`config.mk`:
```
export PLATFORM = asap7
export DESIGN_NAME = rle_double_fifo
export DESIGN_NICKNAME = d
export VERILOG_FILES = /design/src/rtl/rle_double_fifo_pkg.sv /design/src/rtl/rle_fifo.sv /design/src/rtl/rle_double_fifo.sv
export SDC_FILE = /design/constraint.sdc
export NUM_CORES = 2
export LEC_CHECK = 0
export BUFFER_PORTS_ARGS = -buffer_cell BUFx3_ASAP7_75t_R
export CORE_MARGIN = 1.5
export CORE_UTILIZATION = 35
export CORNER = BC
export CTS_BUF_LIST = BUFx4_ASAP7_75t_R BUFx8_ASAP7_75t_R
export DETAILED_ROUTE_END_ITERATION = 7
export PLACE_DENSITY = 0.54
export SLEW_MARGIN = 15
export SYNTH_ARGS = -nofsm -noshare
export SYNTH_HDL_FRONTEND = slang
export SYNTH_SLANG_ARGS = --single-unit
```
`constraint.sdc`:
```
# times in ps, capacitances in fF
create_clock -name clk -period 345 [get_ports clk]
set_clock_uncertainty 5 [all_clocks]
set_input_delay 51.75 -clock clk [delete_from_list [all_inputs] [get_ports clk]]
set_output_delay 51.75 -clock clk [all_outputs]
set_load 2 [all_outputs]
```
`src/rtl/rle_double_fifo_pkg.sv`:
```
// -----------------------------------------------------------------------------
// rle_double_fifo_pkg
// Shared constants and types for the RLE ping-pong buffer.
//   DATA_W  : width of one RLE word
//   DEPTH   : entries per buffer (one 8x8 block)
//   ADDR_W  : pointer width, log2(DEPTH)
//   entry_t : one buffered RLE word
// -----------------------------------------------------------------------------
package rle_double_fifo_pkg;

    localparam int DATA_W = 20;
    localparam int DEPTH  = 64;
    localparam int ADDR_W = $clog2(DEPTH);

    typedef logic [DATA_W-1:0] entry_t;

endpackage

```
`src/rtl/rle_fifo.sv`:
```
// -----------------------------------------------------------------------------
// rle_fifo
// Single-clock FIFO with a registered read port. A pop loads dout on the
// clock edge; dout holds until the next successful pop.
// Ports:
//   clk, reset     : clock, synchronous active-high reset
//   wr_en, din     : write request and data (dropped when full)
//   rd_en          : pop request (ignored when empty)
//   dout           : most recently popped word
//   empty, full    : occupancy flags from the entry count
// -----------------------------------------------------------------------------
module rle_fifo #(
    parameter int DATA_W = rle_double_fifo_pkg::DATA_W,
    parameter int DEPTH  = rle_double_fifo_pkg::DEPTH
) (
    input  logic              clk,
    input  logic              reset,
    input  logic              wr_en,
    input  logic              rd_en,
    input  logic [DATA_W-1:0] din,
    output logic [DATA_W-1:0] dout,
    output logic              empty,
    output logic              full
);
    import rle_double_fifo_pkg::*;

    localparam int PTR_W = (DEPTH > 1) ? $clog2(DEPTH) : 1;
    localparam int CNT_W = $clog2(DEPTH + 1);

    logic [DATA_W-1:0] mem [DEPTH];
    logic [PTR_W-1:0]  wr_ptr;
    logic [PTR_W-1:0]  rd_ptr;
    logic [CNT_W-1:0]  count;
    logic              wr_ok;
    logic              rd_ok;

    assign empty = (count == '0);
    assign full  = (count == CNT_W'(DEPTH));
    assign wr_ok = wr_en && !full;
    assign rd_ok = rd_en && !empty;

    // Explicit wrap keeps the FIFO correct for non-power-of-two depths.
    function automatic logic [PTR_W-1:0] ptr_inc(input logic [PTR_W-1:0] p);
        return (p == PTR_W'(DEPTH - 1)) ? '0 : p + 1'b1;
    endfunction

    always_ff @(posedge clk) begin
        if (reset) begin
            wr_ptr <= '0;
            rd_ptr <= '0;
            count  <= '0;
            dout   <= '0;
        end else begin
            if (wr_ok) wr_ptr <= ptr_inc(wr_ptr);
            if (rd_ok) begin
                dout   <= mem[rd_ptr];
                rd_ptr <= ptr_inc(rd_ptr);
            end
            case ({wr_ok, rd_ok})
                2'b10:   count <= count + 1'b1;
                2'b01:   count <= count - 1'b1;
                default: count <= count;
            endcase
        end
    end

    // Storage is not reset; only pointers and count define occupancy.
    always_ff @(posedge clk) begin
        if (!reset && wr_ok) mem[wr_ptr] <= din;
    end

endmodule

```
`src/rtl/rle_double_fifo.sv`:
```
// -----------------------------------------------------------------------------
// rle_double_fifo
// Ping-pong pair of FIFOs for RLE words. buf_sel picks the write side
// (0 = A, 1 = B); the other buffer is the read side. Roles swap freely and
// each buffer keeps its contents and pointers across a swap.
// Ports:
//   clk, reset  : clock, synchronous active-high reset
//   data_in     : RLE word to write (opaque)
//   wren        : write into the write-side buffer
//   buf_sel     : write-side select
//   rd_req      : pop from the read-side buffer
//   fifo_empty  : read-side buffer holds no entries (combinational)
//   data_out    : most recently popped word
// -----------------------------------------------------------------------------
module rle_double_fifo #(
    parameter int DATA_W = rle_double_fifo_pkg::DATA_W,
    parameter int DEPTH  = rle_double_fifo_pkg::DEPTH
) (
    input  logic              clk,
    input  logic              reset,
    input  logic [DATA_W-1:0] data_in,
    input  logic              wren,
    input  logic              buf_sel,
    input  logic              rd_req,
    output logic              fifo_empty,
    output logic [DATA_W-1:0] data_out
);
    import rle_double_fifo_pkg::*;

    logic              wr_a, wr_b, rd_a, rd_b;
    logic              empty_a, empty_b, full_a, full_b;
    logic [DATA_W-1:0] dout_a, dout_b;
    logic              last_pop_b;
    logic              unused_full;

    assign wr_a = wren   && !buf_sel;
    assign wr_b = wren   &&  buf_sel;
    assign rd_a = rd_req &&  buf_sel;
    assign rd_b = rd_req && !buf_sel;

    assign fifo_empty  = buf_sel ? empty_a : empty_b;
    assign unused_full = full_a | full_b;

    rle_fifo #(.DATA_W(DATA_W), .DEPTH(DEPTH)) u_fifo_a (
        .clk   (clk),
        .reset (reset),
        .wr_en (wr_a),
        .rd_en (rd_a),
        .din   (data_in),
        .dout  (dout_a),
        .empty (empty_a),
        .full  (full_a)
    );

    rle_fifo #(.DATA_W(DATA_W), .DEPTH(DEPTH)) u_fifo_b (
        .clk   (clk),
        .reset (reset),
        .wr_en (wr_b),
        .rd_en (rd_b),
        .din   (data_in),
        .dout  (dout_b),
        .empty (empty_b),
        .full  (full_b)
    );

    // Track which buffer delivered the last pop so data_out holds across a
    // buf_sel swap instead of flipping to the other buffer's stale word.
    always_ff @(posedge clk) begin
        if (reset)                       last_pop_b <= 1'b0;
        else if (rd_req && !fifo_empty)  last_pop_b <= !buf_sel;
    end

    assign data_out = last_pop_b ? dout_b : dout_a;

endmodule

```
==> reports/qor.csv <==
metric,value,unit
top-count cell post-synth,DFFHQNx1,
final hold vios,0,
Routability Congestion,0.568,
Routed WL per cell,3.06,µm
max cap viols,0,
Pwr per Cell Area,14600,mW/mm²
overall die area,0.00553,mm²
CTS root buf,BUFx8,
share of cells above drive strength 1,0.236,
Detailed Routing Iterations Pass 1,5,
#FFs+latches synth,2639,
critical path's largest stage delay,62,ps
DP HPWL,28600,µm
syn nets,14455,
1st-iter DRT viols,2727,
status,"finished, final reports clean",
CP max FO,68,
# diodes,0,
Initial Utilization,0.352,
DR vias,122012,
Layout fillers,24166,
area share of the largest cell type after synthesis,0.431,
Layout area overhead,4.50,%
Simple-Gate Fraction of Synth Area,0.238,
RSZ-0062 raised after global routing,false,
Die H,74.4,µm
first-pass GRT wire length,65400,µm
crit path DAT,428,ps
fin cells,15142,
adder-cell share of the synthesized area,0,
area share of xor/xnor cells in the synthesized design,0.00216,
clock-pin slew on the worst setup and hold paths,12,ps
mean area per synthesized cell,0.124,µm²
post-synth cell types,37,
largest net degree at the start of global routing,83,
Placeable Area,0.00507,mm²
routed vias/inst,8.06,
GRT Residual Overflow,0,
Final Cycle Share,0.960,
share of flip-flops with an asynchronous set or reset,0,
Clock Sinks,2639,
ys flop type,DFFHQNx1,
fin. max-slew vios,0,
number of global-route vias before repair,101702,
Worst VDD drop,4.49,mV
leading area contributor after synthesis,DFFHQNx1,
Placed Cells,14503,
Required @ worst endpoint,441,ps
HP Class,in2reg,
Residual DRC,0,
crit path capture type,register,
sequential element share of the synthesized area,0.431,
worst skew pair latency,109,ps
Routed Antenna Nets,0,
Worst-Margin Slew,225,ps
Port Buf Inserts,45,
top post-synthesis cells by area,"DFFHQNx1 43%, NOR2x1 11%, AO21x1 11%",
fin nets,14157,
Worst Setup Path Type,reg2reg,
CTS buffer count,316,
clock buffer depth,4,
Compound-Gate Fraction of Synth Area,0.237,
Mapped Cells,14430,
die width,74.4,µm
worst path cell trace,"INVx3, BUFx6f, OA211x2, OA21x2, OR4x1, AND3x1, OR2x2, AO221x1",
Slew HR,0.296,
setup TNS,0,ps
# setup viols final,0,
slowest CP cell,OA211x2,
Multi-input gate area,853,µm²
total track usage,0.0959,
Fmax,3020,MHz
synth warn,1,
largest family of logic cells by synthesized area,simple AND/OR/NAND/NOR gates,
Mapped Area,0.00178,mm²
Reg area,770,µm²
CTS tree,built,
"top cells by count, synth","2639 x DFFHQNx1, 2334 x NOR2x1, 2266 x AO21x1, 1653 x NAND2x1, 1333 x INVx1",
htree depth,5,
Setup crit start kind,register,
final WL,46300,µm
Pleak,1280,nW
I/O pins,46,
Tmin final,331,ps
std cell rows,263,
-- power by group --
group          leakage (nW)  internal (mW)  switching [mW]
clock network          69.0           5.80            4.35
registers               346           12.3           0.467
logic                   862           2.00            2.26
total                  1280           20.1            7.07
-- flip-flops by register name, summed over array words and instances (netlist names) --
name / count
u_fifo_a.mem: 1280
u_fifo_b.mem: 1280
u_fifo_a.dout: 20
u_fifo_b.dout: 20
u_fifo_a.count: 7
u_fifo_b.count: 7
u_fifo_a.rd_ptr: 6
u_fifo_a.wr_ptr: 6
u_fifo_b.rd_ptr: 6
u_fifo_b.wr_ptr: 6
last_pop_b: 1
-- placed cells by master (no fill, tap or decap), drive strengths merged --
| master | netlist | layout |
|---|---|---|
| XOR2 | 2 | 2 |
| AND3 | 161 | 161 |
| XNOR2 | 22 | 22 |
| OA21 | 592 | 592 |
| INV | 1335 | 1376 |
| OR3 | 354 | 354 |
| AND5 | 4 | 4 |
| AO33 | 54 | 54 |
| OR2 | 57 | 57 |
| AO21 | 2266 | 2266 |
| AO22 | 1 | 1 |
| AO221 | 20 | 20 |
| AO32 | 7 | 7 |
| AND4 | 10 | 10 |
| NOR3 | 1 | 1 |
| BUF | 1375 | 1254 |
| NOR2 | 2345 | 2345 |
| AOI21 | 4 | 4 |
| OA211 | 1289 | 1289 |
| NAND3 | 2 | 2 |
| OAI22 | 1 | 1 |
| AOI211 | 2 | 2 |
| OR4 | 169 | 169 |
| AOI22 | 1 | 1 |
| OR5 | 15 | 15 |
| NAND2 | 1653 | 1653 |
| CKINVDC | 0 | 1 |
| OAI21 | 13 | 13 |
| DFFHQN | 2639 | 2639 |
| AND2 | 36 | 36 |
-- logic make-up (layout without fill, tap and decap cells) --
kind of cell,count (synthesis),in the layout
buf+inv,2710,2631
compound gates,4250,4250
xor+xnor,24,24
flops,2639,2639
simple gates,4807,4807
-- per-layer routing --
layer | vias up | track usage | wire (µm)
M7 | - | 0 | 0
M6 | 0 | 0 | 1
M3 | 5239 | 0.190 | 21700
M2 | 69292 | 0.245 | 20300
M4 | 585 | 0.0182 | 3540
M1 | 46894 | - | -
M5 | 2 | 0.0125 | 841
-- worst paths after layout --
check	startpoint	to	slack, ps	depth (start not counted)
worst max-delay path	u_fifo_a.rd_ptr[2]	u_fifo_a.dout[3]	14	8
worst min-delay path	data_in[7]	u_fifo_b.mem[60][7]	18	4
worst max register to register	u_fifo_a.rd_ptr[2]	u_fifo_a.dout[3]	14	8
worst min register to register	u_fifo_a.mem[63][0]	u_fifo_a.mem[63][0]	40	2
-- stage by stage --
| step | setup slack [ps] | area (µm²) | hold WS [ps] | power, mW | util |
|---|---|---|---|---|---|
| floorplan | 76.3 | 1780 | 39.1 | 16.6 | - |
| finish | 13.8 | 1860 | 17.6 | 27.1 | 0.368 |
| global route | 5.12 | 1860 | 10.3 | 27.8 | 0.368 |
| CTS | 0.369 | 1860 | 0.254 | 27.2 | 0.368 |
| detailed placement | 24.9 | 1770 | 39.7 | 17.3 | 0.350 |
| global placement | 23.8 | 1770 | 39.9 | 17.3 | 0.350 |
-- critical path: cells and delay by family (launching register included) --
family / cells / cell delay (ps)
compound gates: 3 / 102
buf+inv: 2 / 38
flops: 1 / 60
simple gates: 3 / 76
-- cell type report --
| type | count | area share |
|---|---|---|
| sequential | 2639 | 0.413 |
| inverter | 1335 | 0.0314 |
| clock inverter | 42 | 0.00181 |
| timing repair buffer | 759 | 0.0422 |
| clock buffer | 495 | 0.0421 |
| tap | 791 | 0.0124 |
| multi-input combinational | 9081 | 0.457 |
-- timing repair --
action | 4_1_cts | 5_1_grt
resized for setup | 19 | 3
setup endpoints to repair | 21 | 8
gates cloned | 0 | 1
setup buffers | 2 | 8
pin swaps | 11 | 1
endpoints found under the hold margin | 815 | 0
hold buffers | 91 | 0
Note: power is estimated with default switching activity, not from simulation.
